==> src/rtl/uart_rx_phy_if.sv <==
// uart_rx_phy_if: receive-side result bus (byte, good/error strobes, busy) of the UART RX front end.
// The PHY drives it through the master modport; the receive FIFO write port reads the slave modport.
interface uart_rx_phy_if;
    localparam int unsigned DATA_W = 8;

    logic [DATA_W-1:0] data_o;
    logic              valid_o;
    logic              frame_err_o;
    logic              busy_o;

    modport master (output data_o, valid_o, frame_err_o, busy_o);
    modport slave  (input  data_o, valid_o, frame_err_o, busy_o);
endinterface

==> src/rtl/uart_rx_phy.sv <==
// uart_rx_phy: UART receive front end -- line synchronizer, start-bit qualification, LSB-first
// mid-bit sampling and stop-bit check. Define UART_RX_MAJORITY_EN for 2-of-3 voting around mid-bit.
module uart_rx_phy #(
    parameter int unsigned SYNC_STAGES = 2
) (
    input  logic          clk_i,
    input  logic          rst_ni,
    input  logic [15:0]   baud_div_i,
    input  logic          en_i,
    input  logic          rx_bit_i,
    uart_rx_phy_if.master bus
);
    localparam int unsigned CNT_W  = 16;
    localparam int unsigned DATA_W = 8;
    localparam int unsigned IDX_W  = 3;

    typedef enum logic [2:0] {
        S_IDLE,
        S_START,
        S_DATA,
        S_STOP,
        S_BREAK
    } state_t;

    state_t             r_state, w_state_d;
    logic [CNT_W-1:0]   r_cnt, w_cnt_d;
    logic [IDX_W-1:0]   r_idx, w_idx_d;
    logic [DATA_W-1:0]  r_shift, w_shift_d;
    logic [DATA_W-1:0]  r_data, w_data_d;
    logic               r_valid, w_valid_d;
    logic               r_ferr, w_ferr_d;
    logic               r_busy, w_busy_d;

    logic [SYNC_STAGES-1:0] r_sync;
    logic                   r_line;

    logic [CNT_W-1:0]   w_half;
    logic [CNT_W-1:0]   w_last;
    logic               w_wrap;
    logic               w_div_ok;
    logic               w_samp_pt;
    logic               w_samp;

    assign w_half   = baud_div_i >> 1;
    assign w_last   = baud_div_i - CNT_W'(1);
    assign w_wrap   = (r_cnt >= w_last);
    assign w_div_ok = (baud_div_i >= CNT_W'(4));

    // Metastability synchronizer plus one registered copy the FSM treats as the line.
    always_ff @(posedge clk_i) begin
        if (!rst_ni) begin
            r_sync <= '1;
            r_line <= 1'b1;
        end else begin
            r_sync <= {r_sync[SYNC_STAGES-2:0], rx_bit_i};
            r_line <= r_sync[SYNC_STAGES-1];
        end
    end

`ifdef UART_RX_MAJORITY_EN
    logic r_vote0;
    logic r_vote1;

    // Capture the line one cycle before and at mid-bit; the vote resolves one cycle after.
    always_ff @(posedge clk_i) begin
        if (!rst_ni) begin
            r_vote0 <= 1'b1;
            r_vote1 <= 1'b1;
        end else begin
            if (r_cnt == w_half - CNT_W'(1)) r_vote0 <= r_line;
            if (r_cnt == w_half)             r_vote1 <= r_line;
        end
    end

    assign w_samp_pt = (r_cnt == w_half + CNT_W'(1));
    assign w_samp    = (r_vote0 & r_vote1) | (r_vote0 & r_line) | (r_vote1 & r_line);
`else
    assign w_samp_pt = (r_cnt == w_half);
    assign w_samp    = r_line;
`endif

    // State and datapath registers.
    always_ff @(posedge clk_i) begin
        if (!rst_ni) begin
            r_state <= S_IDLE;
            r_cnt   <= '0;
            r_idx   <= '0;
            r_shift <= '0;
            r_data  <= '0;
            r_valid <= 1'b0;
            r_ferr  <= 1'b0;
            r_busy  <= 1'b0;
        end else begin
            r_state <= w_state_d;
            r_cnt   <= w_cnt_d;
            r_idx   <= w_idx_d;
            r_shift <= w_shift_d;
            r_data  <= w_data_d;
            r_valid <= w_valid_d;
            r_ferr  <= w_ferr_d;
            r_busy  <= w_busy_d;
        end
    end

    // Next-state and registered-output logic.
    always_comb begin
        w_state_d = r_state;
        w_cnt_d   = '0;
        w_idx_d   = r_idx;
        w_shift_d = r_shift;
        w_data_d  = r_data;
        w_valid_d = 1'b0;
        w_ferr_d  = 1'b0;

        if (r_state == S_START || r_state == S_DATA || r_state == S_STOP) begin
            w_cnt_d = w_wrap ? '0 : r_cnt + CNT_W'(1);
        end

        case (r_state)
            S_IDLE: begin
                if (!r_line) w_state_d = S_START;
            end
            S_START: begin
                if (w_samp_pt && w_samp) begin
                    w_state_d = S_IDLE;
                    w_cnt_d   = '0;
                end else if (w_wrap) begin
                    w_state_d = S_DATA;
                    w_idx_d   = '0;
                end
            end
            S_DATA: begin
                if (w_samp_pt) w_shift_d[r_idx] = w_samp;
                if (w_wrap) begin
                    if (r_idx == IDX_W'(DATA_W - 1)) w_state_d = S_STOP;
                    w_idx_d = r_idx + IDX_W'(1);
                end
            end
            S_STOP: begin
                // Decide at mid stop bit so a following start edge is never missed.
                if (w_samp_pt) begin
                    w_data_d = r_shift;
                    w_cnt_d  = '0;
                    if (w_samp) begin
                        w_valid_d = 1'b1;
                        w_state_d = S_IDLE;
                    end else begin
                        w_ferr_d  = 1'b1;
                        w_state_d = S_BREAK;
                    end
                end
            end
            S_BREAK: begin
                if (r_line) w_state_d = S_IDLE;
            end
            default: begin
                w_state_d = S_IDLE;
            end
        endcase

        // Disable or an unusably small divisor drops any partial frame silently.
        if (!en_i || !w_div_ok) begin
            w_state_d = S_IDLE;
            w_cnt_d   = '0;
            w_data_d  = r_data;
            w_valid_d = 1'b0;
            w_ferr_d  = 1'b0;
        end

        w_busy_d = (w_state_d != S_IDLE);
    end

    assign bus.data_o      = r_data;
    assign bus.valid_o     = r_valid;
    assign bus.frame_err_o = r_ferr;
    assign bus.busy_o      = r_busy;

endmodule

==> src/flat_wrapper.sv <==
// flat-port wrapper written by rule: the top's interface ports become plain ports
module uart_rx_phy_flat 
#(
    parameter int unsigned SYNC_STAGES = 2
)
  (clk_i, rst_ni, baud_div_i, en_i, rx_bit_i, bus_data_o, bus_valid_o, bus_frame_err_o, bus_busy_o);
  uart_rx_phy_if bus_i ();
  input  logic clk_i;
  input  logic rst_ni;
  input  logic [15:0] baud_div_i;
  input  logic en_i;
  input  logic rx_bit_i;
  output wire logic [$bits(bus_i.data_o)-1:0] bus_data_o;
  output wire logic [$bits(bus_i.valid_o)-1:0] bus_valid_o;
  output wire logic [$bits(bus_i.frame_err_o)-1:0] bus_frame_err_o;
  output wire logic [$bits(bus_i.busy_o)-1:0] bus_busy_o;
  assign bus_data_o = bus_i.data_o;
  assign bus_valid_o = bus_i.valid_o;
  assign bus_frame_err_o = bus_i.frame_err_o;
  assign bus_busy_o = bus_i.busy_o;
  uart_rx_phy #(.SYNC_STAGES(SYNC_STAGES)) u_core (.clk_i(clk_i), .rst_ni(rst_ni), .baud_div_i(baud_div_i), .en_i(en_i), .rx_bit_i(rx_bit_i), .bus(bus_i));
endmodule
==> config.mk <==
export PLATFORM = asap7
export DESIGN_NAME = uart_rx_phy_flat
export DESIGN_NICKNAME = d
export VERILOG_FILES = /design/src/rtl/uart_rx_phy_if.sv /design/src/rtl/uart_rx_phy.sv /design/src/flat_wrapper.sv
export SDC_FILE = /design/constraint.sdc
export NUM_CORES = 1
export LEC_CHECK = 0
export ABC_AREA = 1
export BUFFER_PORTS_ARGS = -buffer_cell BUFx2_ASAP7_75t_R
export CORE_MARGIN = 3
export CORE_UTILIZATION = 25
export CORNER = TC
export DETAILED_ROUTE_END_ITERATION = 10
export SETUP_SLACK_MARGIN = 40.0
export SYNTH_ARGS = -nofsm -noshare
export SYNTH_HDL_FRONTEND = slang
export SYNTH_SLANG_ARGS = --single-unit
export TNS_END_PERCENT = 1
==> constraint.sdc <==
# times in ps, capacitances in fF
create_clock -name clk_i -period 960 [get_ports clk_i]
set_clock_uncertainty 20 [all_clocks]
set_input_delay 96 -clock clk_i [delete_from_list [all_inputs] [get_ports clk_i]]
set_output_delay 96 -clock clk_i [all_outputs]
set_load 5 [all_outputs]
==> After elaboration in Yosys (flattened, before gate mapping) <==
Cells that the tools add are included.
{ "classes": {"addsub": 3, "bitwise": 4, "magnitude_cmp": 4, "n_reduce_logical": 15, "n_mux": 24, "n_eq_ne": 9} }
{ "ops": {"columns": ["cell", "n"], "rows": [
  ["16-bit two-way mux", 4],
  ["3-bit two-way mux", 12],
  ["16-bit one-hot mux with 2 select lines", 1],
  ["16-bit by 1-bit adder with 16-bit output, second input constant", 1],
  ["16-bit by 15-bit == test with 1-bit output", 1],
  ["16-bit greater-or-equal comparator", 1],
  ["16-bit by 3-bit greater-or-equal comparator with 1-bit output, second input constant", 1],
  ["16-bit by 1-bit subtractor with 16-bit output, second input constant", 1],
  ["3-bit one-hot mux with 5 select lines", 1],
  ["8-bit bitwise mux", 1],
  ["3-bit by 2-bit == test with 1-bit output, second input constant", 2],
  ["3-bit == test, second input constant", 2],
  ["3-bit one-hot mux with 2 select lines", 1],
  ["3-bit by 4-bit less-than comparator with 1-bit output, second input constant", 1],
  ["2-bit by 1-bit inequality test with 1-bit output, second input constant", 2],
  ["1-bit inverter", 4],
  ["4-bit AND reduction", 1],
  ["4-bit OR reduction", 1],
  ["3-bit by 1-bit adder with 3-bit output, second input constant", 1],
  ["1-bit demux with 3-bit select", 1],
  ["3-bit by 1-bit == test with 1-bit output, second input constant", 1],
  ["3-bit by 1-bit greater-or-equal comparator with 1-bit output, second input constant", 1],
  ["3-bit logical NOT", 1],
  ["1-bit logical OR", 3],
  ["9 further kinds", 13]
]} }
{ "totals": {"regBits": 44, "elab_cells": 69, "input_bits": 20} }

==> Depth between registers and ports, before layout <==
Gate-level depths: netlist of the first run.
{ "logic_depth": {"word_depth": 7, "ltp_mapped": 16} }

==> Worst setup path after synthesis of the first run <==
OpenSTA, ideal clock, no wires.
{ "synth_timing": {"kind": "input-to-reg", "from": "in baud_div_i[1]", "to": "reg u_core.r_cnt[10]", "cell_stages": 14, "setup_ps": 20.1, "path_slack_ps": 508.7, "path_buffers": 2, "t_arrival_ps": 411.2, "cell_sequence": "NOR2x2 NAND2x2 NOR2x2 NAND2x2 XOR2x2 XOR2x1 OAI21x1 NOR2x1 NAND2x1 NOR2x1 OR4x1 BUFx6f BUFx12f NOR2x2"} }
{ "synth_via": {"elab_chain_cells": 6, "elab_cells_between_ends": 13, "cone_classes": "1 x add/sub; 2 x order compare; 1 x eq/ne; 5 x mux; 4 x reduce/logical"} }
{ "synth_lines": {"columns": ["element", "line", "source"], "rows": [
  ["from (decl)", "flat_wrapper.sv:10", "input logic [15:0] baud_div_i;"],
  ["16-bit by 1-bit subtractor with 16-bit output", "uart_rx_phy.sv:45", "assign w_last = baud_div_i - CNT_W'(1);"],
  ["16-bit greater-or-equal comparator", "uart_rx_phy.sv:46", "assign w_wrap = (r_cnt >= w_last);"],
  ["16-bit two-way mux", "uart_rx_phy.sv:116", "w_cnt_d = w_wrap ? '0 : r_cnt + CNT_W'(1);"],
  ["16-bit two-way mux", "uart_rx_phy.sv:115", "if (r_state == S_START || r_state == S_DATA || r_state == S_STOP) begin"],
  ["16-bit two-way mux, on equally long branches", "uart_rx_phy.sv:141, uart_rx_phy.sv:124", null],
  ["16-bit one-hot mux with 2 select lines", "uart_rx_phy.sv:119", "case (r_state)"],
  ["to (signal assigned)", "uart_rx_phy.sv:95", "r_cnt <= w_cnt_d;"],
  ["to (decl)", "uart_rx_phy.sv:26", "logic [CNT_W-1:0] r_cnt, w_cnt_d;"]
]} }
Parallel ways exist; a longest one is shown, timed or not.
A chain may end at the register's enable or synchronous reset.

==> Worst setup path after layout of the first run <==
{ "layout_timing": {"from": "in baud_div_i[1]", "to": "reg u_core.r_cnt[4]"} }
Same word-level chain as after synthesis.

==> results of run 1 <==
cells in the final DEF (no fill, tap or decap), types with 5 or more instances in the layout:
| cell type | Yosys | routed |
|---|---|---|
| OA21x2 | 16 | 16 |
| AND3x1 | 19 | 19 |
| NOR2x1 | 39 | 39 |
| OAI21x1 | 21 | 21 |
| AOI21x1 | 33 | 33 |
| BUFx4 | 0 | 5 |
| BUFx2 | 8 | 30 |
| XOR2x2 | 32 | 32 |
| AO21x1 | 10 | 10 |
| INVx1 | 73 | 73 |
| NAND3x1 | 7 | 7 |
| AND2x2 | 10 | 10 |
| DFFHQNx1 | 44 | 44 |
| OA211x2 | 11 | 11 |
| NAND2x1 | 56 | 56 |
| NAND2x2 | 5 | 5 |
| NOR2x2 | 16 | 16 |
metrics by stage:
step | hold slack, ps | worst slack, ps
2_1_floorplan | 25.7 | 509
3_3_place_gp | 26.1 | 446
3_5_place_dp | 26.1 | 437
4_1_cts | 25.7 | 502
5_1_grt | 26.4 | 484
6_report | 25.1 | 501
worst paths after layout:
kind,endpoint,cells after the start
setup / recovery,u_core.r_cnt[4],14
hold / removal,u_core.r_sync[1],1
setup reg to reg,u_core.bus.data_o[3],7
hold reg to reg,u_core.r_sync[1],1
layout make-up:
class,count,share of cell area (%)
clock buffer,7,2.02
inverter,74,5.70
multi-input combinational,308,60.5
sequential,44,22.5
tap,104,5.32
timing repair buffer,31,3.99
registers in the layout, summed over array words and instances (netlist names):
signal and cells:
u_core.r_cnt 16, u_core.bus.data_o 8, u_core.r_shift 8, u_core.r_idx 3, u_core.r_state 3, u_core.r_sync 2, u_core.bus.busy_o 1, u_core.bus.frame_err_o 1
u_core.bus.valid_o 1, u_core.r_line 1
metal layers:
layer / GRT usage (%) / up-vias / part of all wire, %
M1: - / 1447 / -
M2: 6.66 / 1846 / 43
M3: 5.12 / 103 / 44
M4: 1.63 / 13 / 10
M5: 0.567 / 0 / 1.8
M6: 0 / 0 / 0
M7: 0 / - / 0
kinds of logic (layout without fill, tap and decap cells):
family / Yosys count / after routing
fa+ha+maj: 1 / 1
xor+xnor: 37 / 37
buf+inv: 86 / 112
flops: 44 / 44
compound gates: 97 / 97
simple gates: 173 / 173
report_power, final:
group,switching [W],internal (W)
Clock,0.0000184,0.0000242
Sequential,0.000000130,0.0000540
Combinational,0.00000855,0.00000598
Total,0.0000271,0.0000841
critical path: stages:
cell	delay, ps
BUFx2	25
NOR2x2	23
NAND2x2	28
NOR2x2	26
NAND3x2	36
OAI21x1	30
INVx1	17
OAI21x1	17
AND2x2	29
AOI21x1	14
OAI21x1	20
OR4x1	40
BUFx3	50
NOR2x1	20
==> results_dict.tcl, run 1 <==
set metrics [dict create \
    die_w_um 20.4 \
    register_area_sq_um 12.8 \
    hp-start "u_core.r_sync[0]" \
    synth_comb_area_leader "simple AND/OR/NAND/NOR gates" \
    holdBufCountCts 0 \
    drt_iter0_markers 87 \
    rows 52 \
    hold_class "flip-flop to flip-flop" \
    wl_m4_um 99 \
    clk_pin_slew_ps 25 \
    ant_nets 0 \
    synth-simple-area-share_pct 33.9 \
    netlist_area_sq_um 51.8 \
    relSlewSlack_pct 56.5 \
    clockBufferDepth 2 \
    cts_setup_buffers 0 \
    setup.worst_path.end_class "flip-flop" \
    htree_levels 2 \
    post-route-util_pct 28.3 \
    ff2ff_setup_slack_ps 539 \
    synth_cell_type_count 34 \
    crit_required_ps 984 \
    final_max_slew_viol_count 0 \
    outcome "complete, no violations" \
    postRouteWirelength_um 950 \
    viasPerCell 6.00 \
    syn_nets 458 \
    tritoncts "done" \
    place_hpwl_um 815 \
    die_area_sq_um 416 \
    core_sq_um 202 \
    ys_ff_latch 44 \
    avgSynthCellArea_sq_um 0.118 \
    p_leak_nw 48.4 \
    syn_to_final_growth_pct 10.2 \
    yosysTopAreaCellShare_pct 24.8 \
    cts_made_buffers 5 \
    critical_path_class "input port to flip-flop" \
    setup_tns_ps 0 \
    hold_viol 0 \
    vias 3409 \
    synth-adder-area-share_pct 0.253 \
    rsz0062_at_grt "false" \
    die_h_um 20.4 \
    fin_crit_sh_pct 47.8 \
    fmax_ghz 2.18 \
    initial_core_util_pct 25.7 \
    dp_cells 561 \
    grt_max_degree 21 \
    synth-async-reset-ratio_pct 0 \
    crit_fanout 16 \
    io_pins 31 \
    wl_m2_um 411 \
    synthTopCellsByArea "DFFHQNx1, XOR2x2, NAND2x1, AOI21x1, NOR2x1" \
    fin_area_sq_um 57.1 \
    track_usage_pct 2.86 \
    setup_viol 0 \
    synth_top_area_cell "DFFHQNx1" \
    max_cap_viol_count 0 \
    cp.arrival_ps 483 \
    tightest_slew_ps 139 \
    yosysWarningCount 1 \
    place_area_sq_um 55.9 \
    drc 0 \
    reg2reg_from "u_core.r_cnt[15]" \
    final_cell_count_no_fill 568 \
    wl_m3_um 421 \
    grt_pass1_vias 3189 \
    drive_gt1_share_pct 29.5 \
    finalNetCount 484 \
    diodes 0 \
    grt.overflow.total 0 \
    clk_latency_ps 59 \
    ys.flop_type "DFFHQNx1" \
    cts.sinks 44 \
    irDropWorstVdd_uv 592 \
    finalPower_w 0.000111 \
    wire_per_inst_um 1.67 \
    grt_pass1_wl_um 1560 \
    synth_xor_area_share_pct 11.5 \
    yosysSeqAreaShare_pct 24.8 \
    multi_input_area_sq_um 34.5 \
    synth.most_common_cell "INVx1" \
    ctsRootBufferMaster "BUFx4" \
    critical_path.startpoint "baud_div_i[1]" \
    power_density_nw_per_um2 1950 \
    start_kind "input port" \
    synth_compound_gate_area_share_pct 21.0 \
    layout_min_cycle_time_ps 459 \
    numPortBuffers 30 \
    drt_pass1_iterations 3 \
    gp_congestion 0.531 \
    synthCells 438 \
    ctsResizeCount 0 \
    synth_common_cells "INVx1, NAND2x1, DFFHQNx1" \
    fillCellCount 889 \
]
(Power assumes the default switching activity.)
==> inputs of run 2 (changes only) <==
--- a/config.mk
+++ b/config.mk
@@ -5,7 +5,7 @@
 export SDC_FILE = /design/constraint.sdc
 export NUM_CORES = 1
 export LEC_CHECK = 0
-export ABC_AREA = 1
+export ABC_AREA = 0
 export BUFFER_PORTS_ARGS = -buffer_cell BUFx2_ASAP7_75t_R
 export CORE_MARGIN = 3
 export CORE_UTILIZATION = 25
==> constraint.sdc (replaced) <==
# times in ps, capacitances in fF
create_clock -name clk_i -period 450 [get_ports clk_i]
set_clock_uncertainty 20 [all_clocks]
set_input_delay 45 -clock clk_i [delete_from_list [all_inputs] [get_ports clk_i]]
set_output_delay 45 -clock clk_i [all_outputs]
set_load 5 [all_outputs]
==> run 2 against run 1 <==
  * Final cell count decreased by 15%
  * Non-clock buffer count increased by 17
  * Cell area decreased by 11%
  * Worst setup slack got worse by 450 ps
  * Synthesized area decreased by 13%
  * First-iteration DRC count decreased by 14%
  * Highest routed layer unchanged
==> results_dict.tcl, run 2 <==
set metrics [dict create \
    outcome "complete, no violations" \
    final_common_cell "DFFHQNx1" \
    layout_min_cycle_time_ps 400 \
    fin_crit_sh_pct 88.8 \
    max_cap_viol_count 0 \
    die_area_sq_um 377 \
    relSlewSlack_pct 73.3 \
    multi_input_area_sq_um 28.7 \
    synthCells 355 \
    synth-async-reset-ratio_pct 0 \
    worst_slack_ps 50.3 \
    hold_viol 0 \
    grt_max_degree 28 \
    vias 3218 \
    io_pins 31 \
    initial_core_util_pct 25.9 \
    top_register "u_core.r_cnt" \
    yosysWarningCount 1 \
    synth.most_common_cell "DFFHQNx1" \
    drt_iter0_markers 75 \
    rsz0062_at_grt "false" \
    yosysSeqAreaShare_pct 28.5 \
    hold_class "input port to flip-flop" \
    syn_nets 375 \
    crit_buf_inv 0 \
    synthTopCellsByArea "DFFHQNx1, NAND2x1, XOR2x2, OA211x2, OR3x1" \
    cp_common_cell "OR3x1" \
    diodes 0 \
    dp_slack_ps 4.27 \
    cts.sinks 44 \
    crit_required_ps 479 \
    avgSynthCellArea_sq_um 0.127 \
    finalNetCount 408 \
    cts_made_buffers 5 \
    syn_to_final_growth_pct 12.7 \
    largest_reg_flops 16 \
    rows 48 \
    clk_pin_slew_ps 29 \
    grt.overflow.total 0 \
    p_leak_nw 45.9 \
    irDropWorstVdd_uv 1260 \
    htree_levels 2 \
    tritoncts "done" \
    post-route-util_pct 29.2 \
    place_hpwl_um 712 \
    power_density_nw_per_um2 4520 \
    register_area_sq_um 12.8 \
    core_sq_um 174 \
    setup.worst_path.end_class "flip-flop" \
    fillCellCount 780 \
    drt_pass1_iterations 4 \
    synth_common_cells "DFFHQNx1, NAND2x1, INVx1" \
    crit_fanout 5 \
    start_kind "flip-flop" \
    ctsResizeCount 0 \
    ant_nets 0 \
    clk_latency_ps 59 \
    clockBufferDepth 2 \
    netlist_area_sq_um 45.0 \
    postRouteWirelength_um 899 \
    gp_congestion 0.545 \
    grt_pass1_vias 2885 \
    finalPower_w 0.000229 \
    ctsRootBufferMaster "BUFx4" \
    wire_per_inst_um 1.85 \
    cpMaxStageDelayCell "DFFHQNx1" \
    setup_tns_ps 0 \
    die_h_um 19.4 \
    ys_ff_latch 44 \
    cp.arrival_ps 429 \
    path_cells "OR4x1 -> OR2x2 -> OR3x1 -> OR3x1 -> OR3x1 -> OR4x1 -> XNOR2x2 -> AND2x4" \
    die_w_um 19.4 \
    grt_pass1_wl_um 1430 \
    layout_common_cells "DFFHQNx1, NAND2x1, INVx1, BUFx2, OR3x1" \
    ys.flop_type "DFFHQNx1" \
    numPortBuffers 30 \
    drc 0 \
    cp_top_family "simple AND/OR/NAND/NOR gates" \
    setup_viol 0 \
    yosysTopAreaCellShare_pct 28.5 \
    fmax_ghz 2.50 \
    cpPeakStageDelay_ps 59 \
    synth_cell_type_count 37 \
    track_usage_pct 2.83 \
    synth_top_area_cell "DFFHQNx1" \
    final_max_slew_viol_count 0 \
    tightest_slew_ps 85.6 \
    drive_gt1_share_pct 39.6 \
    critical_path_class "flip-flop to flip-flop" \
    viasPerCell 6.64 \
]
[run 2: cell type report]
cell class | count | share of cell area, %
Timing Repair Buffer | 48 | 7.35
Clock inverter | 2 | 0.373
Inverter | 35 | 3.02
Sequential cell | 44 | 25.3
Tap cell | 96 | 5.52
Clock buffer | 6 | 1.87
Multi-Input combinational cell | 254 | 56.6
[run 2: report_power, final]
part	leakage, nW	switching (W)	internal, W
combinational	34.7	0.0000128	0.0000130
clock	1.54	0.0000432	0.0000448
sequential	9.62	0.000000363	0.000115
total	45.9	0.0000563	0.000173
[run 2: cells by family (layout without fill, tap and decap cells)]
family | after synthesis | in the layout | synth area share [%]
adders and majority gates | 1 | 1 | 0.291
and+or+nand+nor | 154 | 154 | 34.9
buffers and inverters | 57 | 91 | 7.74
xor gates and xnor gates | 29 | 29 | 10.4
AOI/OAI and AO/OA | 70 | 70 | 18.3
DFF | 44 | 44 | 28.5
[run 2: through the flow]
stage	cell area, sq um	hold slack, ps	std cells
2_1_floorplan	45.1	25.7	355
3_3_place_gp	49.3	26.0	473
3_5_place_dp	49.3	26.2	473
4_1_cts	50.6	5.42	483
5_1_grt	50.8	3.89	485
6_report	50.8	6.39	485
[run 2: final timing paths]
| kind | from | endpoint | slack, ps | cells past startpoint |
|---|---|---|---|---|
| worst min-delay path | rst_ni | u_core.r_line | 6 | 2 |
| worst max register to register | u_core.r_cnt[3] | u_core.r_cnt[15] | 50 | 8 |
| worst max-delay path | u_core.r_cnt[3] | u_core.r_cnt[15] | 50 | 8 |
| worst min register to register | u_core.r_sync[1] | u_core.r_line | 26 | 1 |
[run 2: routing by layer]
metal	wire [um]	vias up	global-route usage, %	share of wire [%]
M5	21	0	0.644	2.3
M4	96	18	1.53	11
M6	0	0	0	0
M3	386	156	4.87	43
M2	394	1736	6.79	44
M1	-	1308	-	-
M7	0	-	0	0
[run 2: what timing repair did]
item / 4_1_cts / 5_1_grt
hold endpoints to repair: 1 / 0
hold buffers: 2 / 0
setup buffers: 0 / 2
endpoints found under the setup margin: 0 / 1
==> inputs of run 3 (changes only) <==
--- a/config.mk
+++ b/config.mk
@@ -7,10 +7,12 @@
 export LEC_CHECK = 0
 export ABC_AREA = 0
 export BUFFER_PORTS_ARGS = -buffer_cell BUFx2_ASAP7_75t_R
+export CORE_ASPECT_RATIO = 1.1
 export CORE_MARGIN = 3
 export CORE_UTILIZATION = 25
 export CORNER = TC
 export DETAILED_ROUTE_END_ITERATION = 10
+export RECOVER_POWER = 25
 export SETUP_SLACK_MARGIN = 40.0
 export SYNTH_ARGS = -nofsm -noshare
 export SYNTH_HDL_FRONTEND = slang
==> constraint.sdc (replaced) <==
# times in ps, capacitances in fF
create_clock -name clk_i -period 350 [get_ports clk_i]
set_clock_uncertainty 20 [all_clocks]
set_input_delay 35 -clock clk_i [delete_from_list [all_inputs] [get_ports clk_i]]
set_output_delay 35 -clock clk_i [all_outputs]
set_load 5 [all_outputs]
==> run 3 against run 2 <==
  * The run now ends with setup timing unresolved
  * Cell area is 13% higher
  * Die area hardly changed
  * First-iteration DRC count is 8.0% higher
  * Maximum frequency is 9.9% higher
  * Critical path type unchanged
  * Global-route usage is 0.26 points higher
==> results_dict.tcl, run 3 (synthesized netlist as in run 2, its figures left out) <==
set metrics [dict create \
    outcome "finished with violations" \
    violations "setup timing" \
    wire_per_inst_um 1.74 \
    tritoncts "done" \
    vias 3438 \
    numPortBuffers 30 \
    die_area_sq_um 377 \
    irDropWorstVdd_uv 1570 \
    layout_common_cells "BUFx3, DFFHQNx1, NAND2x1, INVx1, BUFx2" \
    tightest_slew_ps 91.0 \
    holdPathStages 5 \
    relSlewSlack_pct 71.6 \
    final_common_cell "BUFx3" \
    worst_slack_ps -13.7 \
    hold_viol 0 \
    power_density_nw_per_um2 5280 \
    setup.worst_path.end_class "flip-flop" \
    cp.arrival_ps 392 \
    viasPerCell 6.17 \
    initial_core_util_pct 25.7 \
    rows 51 \
    drive_gt1_share_pct 49.0 \
    cts_made_buffers 5 \
    clk_latency_ps 60 \
    dp_cells 536 \
    place_hpwl_um 783 \
    gp_congestion 0.583 \
    track_usage_pct 3.09 \
    htree_levels 2 \
    grt_max_degree 27 \
    fin_hold_ws_ps 1.71 \
    finalPower_w 0.000302 \
    layout_min_cycle_time_ps 364 \
    setup_viol 29 \
    p_leak_nw 59.1 \
    fin_crit_sh_pct 104 \
    crit_fanout 8 \
    ant_nets 0 \
    start_kind "flip-flop" \
    final_max_slew_viol_count 0 \
    postRouteWirelength_um 970 \
    die_h_um 20.1 \
    max_cap_viol_count 0 \
    syn_to_final_growth_pct 27.2 \
    final_cell_count_no_fill 557 \
    io_pins 31 \
    diodes 0 \
    drc 0 \
    reg2reg_depth 10 \
    grt_pass1_wl_um 1560 \
    die_w_um 18.8 \
    clockBufferDepth 2 \
    largest_reg_flops 16 \
    drt_iter0_markers 81 \
    core_sq_um 175 \
    finalNetCount 474 \
    crit_required_ps 378 \
    top_register "u_core.r_cnt" \
    post-route-util_pct 32.6 \
    grt_pass1_vias 3297 \
    critical_path_class "flip-flop to flip-flop" \
    drt_pass1_iterations 3 \
    ctsRootBufferMaster "BUFx4" \
    rsz0062_at_grt "true" \
    hold_class "input port to flip-flop" \
    fillCellCount 824 \
    clk_pin_slew_ps 29 \
    fmax_ghz 2.75 \
    cts.sinks 44 \
    grt.overflow.total 0 \
]
## run 3: cell types whose count changed in the layout (fill, tap and decap cells not counted), sizes merged
cell and change:
BUF +66
## run 3: cell type report
cell class / instances / area [sq um] / share of cell area (%)
Inverter: 35 / 1.55 / 2.70
Clock buffer: 6 / 0.948 / 1.65
Clock inverter: 2 / 0.190 / 0.331
Multi-Input combinational cell: 254 / 28.8 / 50.3
Tap cell: 102 / 2.97 / 5.19
Sequential cell: 44 / 12.8 / 22.4
Timing Repair Buffer: 114 / 9.99 / 17.4
## run 3: report_power, final
group          total [W]  internal [W]  switching [W]  leakage, nW
logic          0.0000395     0.0000216      0.0000179         47.9
registers       0.000148      0.000148    0.000000312         9.67
clock network   0.000114     0.0000576      0.0000568         1.54
## run 3: worst max-delay path, stage by stage, from the launching register on
cell and delay [ps]:
DFFHQNx1 59, BUFx3 22, AND2x2 21, AO221x1 28, AND5x1 41, NOR3x1 17
OA211x2 36, AOI211x1 24, BUFx6f 27, OA31x2 28, OA31x2 27
## run 3: what timing repair did
action | in CTS | in global routing
setup buffers | 10 | 0
endpoints found under the setup margin | 41 | 41
resized for setup | 6 | 0
pin swaps | 30 | 6
gates cloned | 0 | 0
hold endpoints to repair | 2 | 0
hold buffers | 3 | 0
## run 3: final timing paths
kind | slack, ps | from | endpoint
worst max register to register | -14 | u_core.r_cnt[2] | u_core.r_idx[1]
worst min register to register | 26 | u_core.r_sync[1] | u_core.r_line
worst max-delay path | -14 | u_core.r_cnt[2] | u_core.r_idx[1]
worst min-delay path | 2 | rx_bit_i | u_core.r_sync[0]
## run 3: through the flow
stage | area [sq um] | TNS (ps) | setup slack (ps)
after floorplan | 45.1 | -1409 | -77.6
after global placement | 54.9 | -1144 | -62.5
after detailed placement | 54.9 | -1291 | -72.4
after CTS | 57.3 | -245 | -12.4
after global routing | 57.3 | -634 | -23.5
final | 57.3 | -276 | -13.7
## run 3: routing by layer
layer / GRT usage [%] / wire (um) / vias up
M1: - / - / 1441
M2: 6.87 / 404 / 1844
M3: 5.93 / 449 / 130
M4: 1.58 / 92 / 21
M5: 0.678 / 23 / 2
M6: 0 / 0 / 0
M7: 0 / 0 / -
